**src/rtl/contador_secuencia.sv**
```systemverilog
// Programmable-table sequence counter: walks a run-time writable table forward or
// backward over an adjustable active length, with a registered terminal-count pulse.
module contador_secuencia #(
  parameter int WIDTH = 4,
  parameter int DEPTH = 8,
  parameter int IDXW  = 3
) (
  input  logic             C,
  input  logic             NR,
  input  logic             EN,
  input  logic             DIR,
  input  logic             SCLR,
  input  logic [IDXW:0]    LEN,
  input  logic             WE,
  input  logic [IDXW-1:0]  WADDR,
  input  logic [WIDTH-1:0] WDATA,
  output logic [WIDTH-1:0] Q,
  output logic [IDXW-1:0]  IDX,
  output logic             TC
);

  localparam logic [IDXW:0] DEPTHV = (IDXW+1)'(DEPTH);

  logic [DEPTH-1:0][WIDTH-1:0] tbl;
  logic [IDXW:0]               effLen;
  logic [IDXW-1:0]             last;
  logic [IDXW-1:0]             nxtIdx;
  logic                        nxtTc;
  logic                        wrHit;
  logic [WIDTH-1:0]            rdVal;

  always_comb begin
    effLen = ((LEN == '0) || (LEN > DEPTHV)) ? DEPTHV : LEN;
    last   = IDXW'(effLen - 1'b1);
    wrHit  = WE && ({1'b0, WADDR} < DEPTHV);
    nxtIdx = IDX;
    nxtTc  = 1'b0;
    if (SCLR) begin
      nxtIdx = '0;
    end else if (EN) begin
      if (DIR) begin
        if (IDX >= last) begin
          nxtIdx = '0;
          nxtTc  = 1'b1;
        end else begin
          nxtIdx = IDX + 1'b1;
        end
      end else begin
        if (IDX == '0) begin
          nxtIdx = last;
          nxtTc  = 1'b1;
        end else if (IDX > last) begin
          // length shrank under us: clamp without flagging a wrap
          nxtIdx = last;
        end else begin
          nxtIdx = IDX - 1'b1;
        end
      end
    end
    // same-edge write to the selected entry is visible immediately
    rdVal = (wrHit && (WADDR == nxtIdx)) ? WDATA : tbl[nxtIdx];
  end

  always_ff @(posedge C or negedge NR) begin
    if (!NR) begin
      for (int i = 0; i < DEPTH; i++) tbl[i] <= WIDTH'(i);
      IDX <= '0;
      TC  <= 1'b0;
      Q   <= '0;
    end else begin
      if (wrHit) tbl[WADDR] <= WDATA;
      IDX <= nxtIdx;
      TC  <= nxtTc;
      Q   <= rdVal;
    end
  end

endmodule

```
**config.mk**
```make
export PLATFORM = asap7
export DESIGN_NAME = contador_secuencia
export DESIGN_NICKNAME = d
export VERILOG_FILES = /design/src/rtl/contador_secuencia.sv
export SDC_FILE = /design/constraint.sdc
export NUM_CORES = 1
export LEC_CHECK = 0
export BUFFER_PORTS_ARGS = -buffer_cell BUFx2_ASAP7_75t_R
export CORE_MARGIN = 1
export CORE_UTILIZATION = 35
export CORNER = TC
export CTS_CLUSTER_SIZE = 14
export DETAILED_ROUTE_END_ITERATION = 12
export SLEW_MARGIN = 5
export SYNTH_ARGS = -nofsm -noshare
export SYNTH_HDL_FRONTEND = slang
export SYNTH_SLANG_ARGS = --single-unit
```
**constraint.sdc**
```tcl
# times in ps, capacitances in fF
create_clock -name C -period 610 [get_ports C]
set_input_delay 122 -clock C [delete_from_list [all_inputs] [get_ports C]]
set_output_delay 122 -clock C [all_outputs]
set_load 1 [all_outputs]
```
==> metrics list, run 1 <==
* First-pass GRT wire length: between 1000 and 1500 um
- Yosys warns: 1
- CTS Buffer Depth: 2
- Congestion Overflow GR: 0
- Logic pwr share: around 34%
- Critical Path RT: ~650 ps
- Initial DRT Pass Iterations: 4
- At the end of routability-driven placement, the weighted congestion stood at around 0.57.
- The flow ran to the end, and the final reports show no timing, DRC or antenna violations.
* Fraction of the mapped netlist area in adder cells: 0%
- Class of the most critical setup path: in -> reg
* Largest family of logic cells by synthesized area: compound AO/OA/AOI/OAI gates
- Buffers inserted during clock tree synthesis total 5.
- Sequential fraction of the synthesis area: about two fifths
- OpenSTA, run right after detailed placement, puts the worst setup slack at slightly below 80 ps.
* Count of boundary I/O pins: 25
* P_leak: approximately 0.027 uW
* Synth area leader: DFFASRHQNx1_ASAP7_75t_R
- For this design, the sink count on the clock tree is 40.
- Fraction of power consumed by the clock network: between 20% and 30%
- Yosys attributes the largest share of cell area to DFFASRHQNx1_ASAP7_75t_R (39%), AO21x1_ASAP7_75t_R (7.7%), OA21x2_ASAP7_75t_R (7.4%).
- The floorplan step defined a core boundary enclosing roughly 110 um^2.
* Transition time at the pin with the least slew margin: ~190 ps
- Synthesis instantiated 32 different standard cells from the library.
* X dimension of the die: 12.53 um
* Slew headroom: approximately 40%
* Min-Delay Path Class: reg -> reg
- Post-synthesis area per instance: about 0.13 um^2
- Maximum net fanout on the critical path: 13
- Violation count after the first detailed-route iteration: 63
* Hold buffer count at cts: 0
- After synthesis, the largest area contributor takes up between 30% and 40% of total cell area.
* Remaining DRCs: 0
* Max Slew Vio Count: 0
- Clock-pin transition on the worst setup and hold timing paths: about 35 ps
- Once routing completed, OpenROAD measured the worst setup slack at 132.3 ps.
- Nature of the critical path endpoint: flop
- Initial cell density of the core: 36.14%
* Sw Pwr: roughly 75 uW
* Die Span Y: 12.53 um
- The synthesized netlist devotes 1.689% of its cell area to XOR and XNOR gates.
- Summed over all failing endpoints, the final setup total negative slack is 0 ps.
- Clock root cell: BUFx2_ASAP7_75t_R
- Setup violations remaining at the end of the flow were counted as 0.
* CTS tree: done
* Post-Route Utilization: between 40% and 50%
- In the synthesized netlist the dominant register cell turns out to be DFFASRHQNx1_ASAP7_75t_R.
- Data arrives at the worst endpoint at 515 ps.
- The number of global-route vias before repair is 2,498.
- Layout Area Growth over Synthesis: 12.88%
- The clock tree synthesis step divided the H-tree into 2 levels.
- Timing-limited maximum frequency: 2093 MHz
- Final layout net count: 355
- For this run, the total global-route usage over all layers was measured as ~6.2%.
- Latest clock arrival within the worst-skew pair: 55 ps
- The post-route netlist has a little over a quarter of its cells at a drive strength greater than 1.
* Compound-Gate Fraction of Synth Area: a little over a quarter
* Critical Path Start Type: primary input
- Maximum capacitance violations: 0
- Vias per inst: between 6 and 7
- Cell-internal power: between 150 and 200 uW
* Number of instances in the synthesized netlist: ~290
- Maximum number of pins on one net before global-route repair: 41
- The routed layout has 2,757 vias.
- The routed design could run at a clock period as short as 477.7 ps.
- The wire-length estimate of the detail-placed layout is 571.1 um.
- Total count of hold-check failures in the final report: 0
* Switching part of the total power: about a third
- Floorplan die area: approximately 160 um^2
- The number of setup buffers added after CTS is 0.
* Core Rows: 38
* Post-synthesis register bit count: 40
* Hold_ws: ~69 ps
* Leading cell types by count after synthesis: DFFASRHQNx1_ASAP7_75t_R (40), AO21x1_ASAP7_75t_R (34), OA21x2_ASAP7_75t_R (28)
* Power per cell area: 5305 mW/mm^2
- Of the total synthesized cell area, the portion taken by AND, OR, NAND and NOR gates is 24.70%.
- Antenna cell count: 0
* Sequential power share: between 40 and 50%
* Final cycle utilization of the critical path: between 70% and 80%
- Fraction of registers with async set or reset after synthesis: 100.0%
- Setup repair after global routing left no endpoint under its margin.
- The synthesized netlist occupies a cell area of 38.84 um^2.
- On the final layout, the worst clock skew is around 5.4 ps.
- Antenna viol nets, final: 0
* Detailed Route WL: between 700 and 800 um
- Count of buffers from port buffering: 24
* Avg WL per Cell: about 1.8 um
- Library cell with the highest instance count after synthesis: DFFASRHQNx1_ASAP7_75t_R
- Count of instances resized after the clock tree is built: 0
- Across the VDD grid, the largest voltage drop is around 0.0020 V.
==> layout make-up <==
type,instances,area (um^2)
multi-input combinational,203,20.91
fill,560,63.64
sequential,40,15.16
tie,40,1.750
inverter,23,1.021
clock buffer,8,0.9477
tap,76,2.216
timing repair buffer,25,1.837
==> final timing paths <==
kind	endpoint	cells past startpoint	startpoint	slack (ps)
max in group asynchronous	tbl[9]$_DFFE_PN1P_	1	NR	425
setup reg to reg	Q[1]$_DFF_PN0_	10	IDX[0]$_DFF_PN0_	145
min in group asynchronous	tbl[17]$_DFFE_PN0P_	1	NR	97
setup / recovery	Q[2]$_DFF_PN0_	10	LEN[0]	132
hold reg to reg	tbl[19]$_DFFE_PN0P_	2	tbl[19]$_DFFE_PN0P_	69
hold / removal	tbl[19]$_DFFE_PN0P_	2	tbl[19]$_DFFE_PN0P_	69
==> cells by family (layout without fill, tap and decap cells) <==
logic type      Yosys count  after routing
other cells               1             40
simple gates            105            105
xor+xnor                  4              4
buf+inv                  44             56
compound gates           94             94
flops                    40             40
==> per-stage QoR <==
step / cells / power (uW) / cell area [um^2]
after floorplan: 327 / 169.0 / 40.55
after global placement: 407 / 182.1 / 42.89
after detailed placement: 407 / 182.5 / 42.89
after CTS: 415 / 233.7 / 43.84
after global routing: 415 / 241.4 / 43.84
final: 415 / 232.6 / 43.84
==> critical path, stage by stage <==
cell and delay, ps:
BUFx2_ASAP7_75t_R 31, OA21x2_ASAP7_75t_R 29, OR3x1_ASAP7_75t_R 40, AO22x1_ASAP7_75t_R 53
AO211x2_ASAP7_75t_R 40, AO221x1_ASAP7_75t_R 60, AO21x1_ASAP7_75t_R 35, AND5x2_ASAP7_75t_R 52
AND2x2_ASAP7_75t_R 26, AO31x2_ASAP7_75t_R 23
==> flip-flops by register name, indices dropped and copies added, names as in the netlist <==
| register | count |
|---|---|
| IDX | 3 |
| TC | 1 |
| tbl | 32 |
| Q | 4 |
==> placed cells by master (no fill, tap or decap), types with 2 or more instances in the layout <==
cell,n
AOI221x1_ASAP7_75t_R,6
TIEHIx1_ASAP7_75t_R,40
AND3x1_ASAP7_75t_R,21
AND2x2_ASAP7_75t_R,18
BUFx10_ASAP7_75t_R,2
OR4x1_ASAP7_75t_R,3
NOR2x1_ASAP7_75t_R,25
AOI22x1_ASAP7_75t_R,2
AO221x1_ASAP7_75t_R,3
AO31x2_ASAP7_75t_R,2
OR2x2_ASAP7_75t_R,2
DFFASRHQNx1_ASAP7_75t_R,40
OA211x2_ASAP7_75t_R,2
BUFx2_ASAP7_75t_R,29
INVx1_ASAP7_75t_R,22
AO32x1_ASAP7_75t_R,4
NAND2x1_ASAP7_75t_R,22
OA21x2_ASAP7_75t_R,28
OR3x1_ASAP7_75t_R,10
OAI21x1_ASAP7_75t_R,10
XNOR2x2_ASAP7_75t_R,3
AO21x1_ASAP7_75t_R,34
==> power groups by stage <==
stage	combinational (uW)	sequential [uW]	clock (uW)
after floorplan	69.7	99.3	0
after global placement	78.1	104	0
after detailed placement	78.8	104	0
after CTS	79.1	101	53.2
after global routing	83.3	102	55.8
final	78.9	101	52.4
==> metal layers <==
layer	GRT usage [%]	vias to the layer above	routed length, um
M3	11.21	150	351
M1	-	1049	-
M4	1.484	25	65
M7	0	-	0
M2	16.23	1531	327
M6	0	0	1
M5	1.427	2	18
(Power assumes the default switching activity.)
==> inputs of run 2 (changes only) <==
Clock period 610 ps to 390 ps, I/O delays scaled along.
==> run 2 against run 1 <==
Compared with the run above: the run now ends with setup timing unresolved; clock-buffer cell count shrank 2; critical path depth stayed put; power rose by 56%; clock skew fell by 0.28 ps; worst hold slack worse by 35 ps; combinational power is 75% higher; cell area is 6.6% higher; cell count up 8.0%; die area did not move; register-to-register slack got worse by 150 ps.
==> metrics list, run 2 (same netlist as run 1, synthesis figures left out) <==
- The run finished, with violations left.
* Violated checks: setup timing
* Vias per inst: 6.560 (-1.3%)
- CTS H-Tree Depth: 2 (unchanged)
- The filler cell count in the final layout was 557 (-0.54%).
- Largest register by flop count: tbl
- Worst Slack Setup Final: -5.049 ps (-137.3 ps)
* Detailed Route WL: 778 um (+2.0%)
* Count of boundary I/O pins: 25 (unchanged)
- The worst setup path is of the reg -> reg kind.
* Hold_ws: 33.41 ps (-35.17 ps)
- Min-Delay Path Class: in -> reg
- Setup violation total in the final timing report: 2 (+2)
- HPWL after detailed placement: 577.6 um (+1.1%)
- The data required time at the worst endpoint is 432 ps (-215 ps).
* Antenna viol nets, final: 0 (unchanged)
* Core Rows: 38 (unchanged)
- The area used by sequential logic in the layout is 15.16 um^2 (unchanged).
- Final cycle utilization of the critical path: 101.3%
* Initial DRT Pass Iterations: 4 (unchanged)
* X dimension of the die: 12.53 um (unchanged)
- The clock tree skew after final layout is 5.117 ps (-0.2824 ps).
- Floorplan die area: 157.1 um^2 (unchanged)
- Number of global-route vias before repair: 2,657 (+6.4%)
* Nature of the critical path endpoint: flop
- Area occupied by multi-input gates: 20.91 um^2 (unchanged)
* Share of cells above drive strength 1: 33.60% (+6.8 points)
* Critical Path Start Type: flop
- Total vias in the final route: 2,939 (+6.6%)
- The post-detailed-route wirelength per cell is 1.737 um (-5.5%).
- Power per cell area: 7760 mW/mm^2 (+46%)
* Chain of cells forming the critical path: BUFx3 -> OR3x1 -> OA211x2 -> OR4x1 -> AND3x1 -> AOI22x1 -> XNOR2x1 -> AND5x2 -> AND2x2 -> AO31x2
- The initial core utilization is 36.14% (unchanged).
- The slowest stage of the critical path is the DFFASRHQNx1_ASAP7_75t_R cell.
* Data arrival, critical path: 437 ps (-78 ps)
- Final layout net count: 388 (+9.3%)
* CTS Buffer Depth: 2 (unchanged)
* Layout Area Growth over Synthesis: 20.35%
* Non-filler instance count after layout: 448 (+8.0%)
* Violation count after the first detailed-route iteration: 94 (+49%)
- The final hold violation count came to 0 (unchanged).
- The wire length of the first global-routing pass was 1270 um (+3.4%).
- The maximum vdd ir drop is 0.002136 V (+4.5%).
- The CTS clock-pin slew for the worst setup and hold paths came to 42 ps (+7 ps).
- Maximum number of pins on one net before global-route repair: 41 (unchanged)
- Timing-limited maximum frequency: about 2500 MHz
- The number of remaining DRC errors is 0 (unchanged).
- The worst hold path depth is 2 (unchanged).
* Latest clock arrival within the worst-skew pair: 56 ps (about the same)
* Congestion Overflow GR: 0 (unchanged)
- Maximum net fanout on the critical path: 7 (-6)
* Cts bufs inserted: 5 (unchanged)
- All-Layer GR Usage: 6.317% (+0.15 points)
* Antenna cell count: 0 (unchanged)
- Post-Place Cells: 437 (+7.4%)
- Count of buffers from port buffering: 24 (unchanged)
* CTS tree: done
- In this run the clock root is driven by a BUFx2_ASAP7_75t_R.
* Transition time at the pin with the least slew margin: 199.9 ps (+8.095 ps)
* Slew headroom: 37.53% (-2.5 points)
- Maximum capacitance violations: 0 (unchanged)
- Setup repair after global routing could not meet its margin everywhere.
- The area inside the core boundary is 107.5 um^2 (unchanged).
- The top cell types in the final layout, fill and taps aside, are DFFASRHQNx1_ASAP7_75t_R (40), TIEHIx1_ASAP7_75t_R (40), AO21x1_ASAP7_75t_R (34).
- Final critical path time including I/O delays and setup: 395.0 ps
* Die Span Y: 12.53 um (unchanged)
- Max Slew Vio Count: 0 (unchanged)
- The number of sinks driven by the clock tree was 40 (unchanged).
- The final setup TNS is -7.606 ps (-7.606 ps).
- Worst reg2reg path depth: 10 (unchanged)
- RD Place Congestion: 0.5751 (+0.42%)
- The delay of the slowest cell on the worst path is 82 ps (+22 ps).
* Largest registers: tbl x32, Q x4, IDX x3
* Max FFs per register: 32 (unchanged)
- P_leak: 0.03168 uW (+16%)
- The post-route core utilization is 43.49% (+2.7 points).
==> run 2: worst paths after layout <==
path | start | to | slack, ps
max | IDX[0]$_DFF_PN0_ | Q[2]$_DFF_PN0_ | -5
min | EN | TC$_DFF_PN0_ | 33
max reg2reg | IDX[0]$_DFF_PN0_ | Q[2]$_DFF_PN0_ | -5
min reg2reg | tbl[28]$_DFFE_PN1P_ | tbl[28]$_DFFE_PN1P_ | 68
max in group asynchronous | NR | tbl[9]$_DFFE_PN1P_ | 246
min in group asynchronous | NR | TC$_DFF_PN0_ | 51
==> run 2: power breakdown <==
part           internal (uW)  total [uW]  switching [uW]
Clock                   24.5        68.6            44.2
Combinational           75.4         138            63.0
Sequential               137         156            18.3
==> run 2: area by class of cell <==
cell class / count / share of cell area [%]
clock buffers: 6 / 1.154
clock inverters: 2 / 0.3743
inverters: 23 / 2.215
multi-input cells: 203 / 44.73
flip-flops and latches: 40 / 32.44
well taps: 76 / 4.741
tie cells: 40 / 3.743
repair buffers: 58 / 10.61
==> run 2: worst max-delay path: cells and delay by family (launching register included) <==
family,cells,cell delay [ps]
simple gates,5,155
flops,1,82
compound gates,3,79
buf+inv,1,32
xor+xnor,1,31
==> run 2: layer usage <==
layer	wire length (um)	up-vias	GRT usage, %	share of wire (%)
M1	-	1116	-	-
M5	11	0	1.158	1.4
M3	362	156	11.95	47
M6	0	0	0	0
M4	58	17	1.615	7.5
M7	0	-	0	0
M2	345	1650	16.26	44
==> run 2: what timing repair did <==
item / 4_1_cts / 5_1_grt
setup endpoints to repair: 4 / 4
cloned: 0 / 0
setup buffers: 1 / 2
pin swaps: 8 / 9
resized for setup: 0 / 1
hold buffers: 0 / 0
==> run 2: metrics by stage <==
stage / instance area, um^2 / power (uW) / setup slack [ps]
floorplan: 40.66 / 264.4 / -37.50
global placement: 45.75 / 295.7 / -47.69
detailed placement: 45.75 / 296.2 / -52.37
CTS: 46.55 / 362.0 / -10.17
global route: 46.74 / 375.4 / -16.94
finish: 46.74 / 362.7 / -5.049
==> inputs of run 3 (changes only) <==
Settings changed: CORE_UTILIZATION 35 to 54, PLACE_DENSITY set to 0.78.
==> run 3 against run 2 <==
Compared with the run above: the flow still finishes with violations (setup timing); cell count shrank 3.3%; cell area is 0.59% lower; routed wire length is 3.7% lower; register-to-register slack hardly changed; clock skew rose by 0.55 ps; clock power is 1% lower; power is 0.61% higher; largest cell class unchanged; largest power group unchanged.
==> metrics list, run 3 (same netlist as run 1, synthesis figures left out) <==
* Violation count after the first detailed-route iteration: 72 (-23%)
* Initial cell density of the core: 55.09% (+19 points)
- The global routing usage summed across all routing layers is 8.562% (+2.2 points).
- The M4 track demand over resource in global routing is 2.388% (+0.77 points).
* Transition time at the pin with the least slew margin: 147.7 ps (-52.21 ps)
- The flip-flop count of the largest register, all copies and words added is 32 (unchanged).
* Worst setup slack before clock tree synthesis: -52.87 ps (-0.4983 ps)
* CTS sink count: 40 (unchanged)
* Maximum net fanout on the critical path: 7 (unchanged)
* Largest register by flop count: tbl
- The post-route standard cell area excluding fillers came to 46.47 um^2 (-0.59%).
* Worst Hold Depth: 2 (unchanged)
- In this run the worst hold path is classified as in -> reg.
- The power per standard cell area is 7854 mW/mm^2 (+1.2%).
* Routed wire length on M3: 357 um (-1.4%)
- Clock root cell: BUFx2_ASAP7_75t_R
- The share of final-layout standard cells stronger than drive strength 1 came to 34.23% (+0.63 points).
- Layout Area Growth over Synthesis: 19.63%
- The critical path in this run is classified as reg -> reg.
- Unrepaired setup endpoints after global routing: true
* Final critical path time including I/O delays and setup: 393.8 ps (-1.220 ps)
- Result of the run: complete, but fails checks
* Maximum vdd ir drop: 0.002198 V (+2.9%)
- Critical Path RT: 434 ps (+2 ps)
* Floorplan die area: 109.9 um^2 (-30%)
- Wire length the detailed router placed on M2: 291 um (-16%)
- Total count of hold-check failures in the final report: 0 (unchanged)
* CTS Buffer Depth: 2 (unchanged)
- The M2 capacity usage during global routing came to 21.12% (+4.9 points).
* Setup violation total in the final timing report: 1 (-1)
- The least setup slack across all paths after layout came to -3.829 ps (+1.220 ps).
- The final max-slew violation count is 0 (unchanged).
- The number of top-level pins came to 25 (unchanged).
- The largest registers in the layout are tbl x32, Q x4, IDX x3.
* Data arrival, critical path: 437 ps (about the same)
- The critical path starts at IDX[0]$_DFF_PN0_.
- Core Rows: 31 (-18%)
- Antenna viol nets, final: 0 (unchanged)
* CTS tree: done
* Busiest layer in global routing: M2
- The count of maximum capacitance violations came to 0 (unchanged).
- The tightest slew margin relative to the limit came to 53.85% (+16 points).
* RD Place Congestion: 0.5527 (-3.9%)
* Final cycle utilization of the critical path: 101.0% (-0.31 points)
* Reg2Reg Setup Slack: -4 ps (about the same)
* P_leak: 0.03201 uW (+1.1%)
* Post-Place Cells: 421 (-3.7%)
- Final layout net count: 387 (-0.26%)
* Critical Path Start Type: flop
- The number of vias per cell came to 6.764 (+3.1%).
- Antenna cell count: 0 (unchanged)
* Setup clock skew after layout: 5.663 ps (+0.5462 ps)
* M4 Routed Length: 82 um (+41%)
* Initial DRT Pass Iterations: 3 (-1)
* Destination of the critical timing path: Q[2]$_DFF_PN0_
- Startpoint of the most critical hold path: EN
* Most used cells in the layout excluding fill and tap cells: DFFASRHQNx1_ASAP7_75t_R (40), TIEHIx1_ASAP7_75t_R (40), AO21x1_ASAP7_75t_R (34)
- Total negative slack for setup checks: -3.829 ps (+3.777 ps)
* Violated checks: setup timing
- Core Region: 70.51 um^2 (-34%)
* Remaining DRCs: 0 (unchanged)
- Total vias in the final route: 2,929 (-0.34%)
- STA classifies the critical path endpoint as a flop.
- Worst reg2reg path depth: 10 (unchanged)
- The fmax came to 2539 MHz (+0.31%).
- HPWL after detailed placement: 571 um (-1.1%)
- Count of buffers from port buffering: 24 (unchanged)
* Critical register-to-register path endpoint: Q[2]$_DFF_PN0_
- X dimension of the die: 10.48 um (-16%)
- The global-route M3 utilization is 16.36% (+4.4 points).
- Avg WL per Cell: 1.730 um (-0.39%)
- The count of placed standard cells in the final layout, fillers left out was 433 (-3.3%).
* Total placed instance area: 45.05 um^2 (-1.5%)
- CTS H-Tree Depth: 2 (unchanged)
- Latest clock arrival within the worst-skew pair: 56 ps (about the same)
* Congestion Overflow GR: 0 (unchanged)
- The CTS buffer count is 5 (unchanged).
- The number of global-route vias before repair came to 2,655 (-0.075%).
* Startpoint of the most critical register-to-register path: IDX[0]$_DFF_PN0_
- The wire length of the first global-routing pass is 1220 um (-3.9%).
- The maximum number of pins on one net before global-route repair is 30 (-27%).
- Die Span Y: 10.48 um (-16%)
- The total routed wirelength was 749 um (-3.7%).
- Clock-pin transition on the worst setup and hold timing paths: 38 ps (-4 ps)
-- run 3: cell types whose count changed in the layout (fill, tap and decap cells not counted), sizes merged --
| cell | before | now |
|---|---|---|
| BUF | 64 | 63 |
-- run 3: metrics by stage --
| step | hold WS [ps] | util [%] | power (uW) |
|---|---|---|---|
| after floorplan | 51.33 | - | 264.4 |
| after detailed placement | 71.20 | 63.90 | 295.8 |
| after CTS | 36.06 | 65.49 | 362.9 |
| after global placement | 71.12 | 63.90 | 294.4 |
| final | 36.24 | 65.90 | 364.9 |
| after global routing | 33.11 | 65.90 | 376.9 |
-- run 3: how the worst min path moves through the flow --
stage	end	slack [ps]
6_report	TC$_DFF_PN0_	36
5_1_grt	TC$_DFF_PN0_	33
4_1_cts	TC$_DFF_PN0_	36
3_5_place_dp	tbl[9]$_DFFE_PN1P_	71
3_3_place_gp	tbl[8]$_DFFE_PN0P_	71
2_1_floorplan	tbl[12]$_DFFE_PN1P_	51
-- run 3: routing by layer --
layer	vias up	part of all wire, %
M2	1616	39
M6	0	0
M4	25	11
M5	0	2.5
M1	1114	-
M7	-	0
M3	174	48
-- run 3: critical path, stage by stage, from the launching register on --
cell,delay [ps]
DFFASRHQNx1_ASAP7_75t_R,82
BUFx6f_ASAP7_75t_R,30
OR3x1_ASAP7_75t_R,29
OA211x2_ASAP7_75t_R,35
OR4x1_ASAP7_75t_R,40
AND3x1_ASAP7_75t_R,20
AOI22x1_ASAP7_75t_R,21
XNOR2x1_ASAP7_75t_R,31
AND5x2_ASAP7_75t_R,45
AND2x2_ASAP7_75t_R,25
AO31x2_ASAP7_75t_R,23
-- run 3: where the power goes --
group          internal (uW)  switching (uW)
sequential               137            18.3
clock                   26.1            41.9
combinational           76.9            64.3
-- run 3: cell type report --
cell class / count / area [um^2]
clock buffer: 6 / 0.5686
clock inverter: 2 / 0.1604
timing repair buffer: 57 / 4.986
sequential: 40 / 15.16
multi-input combinational: 203 / 20.98
fill: 402 / 24.04
tap: 62 / 1.808
inverter: 23 / 1.050
tie: 40 / 1.750
-- run 3: repair_timing --
action                                  in CTS  in global routing
resized for setup                            1                  5
pin swaps                                    0                  4
hold buffers                                 0                  0
endpoints found under the setup margin       4                  4
setup buffers                                3                  1
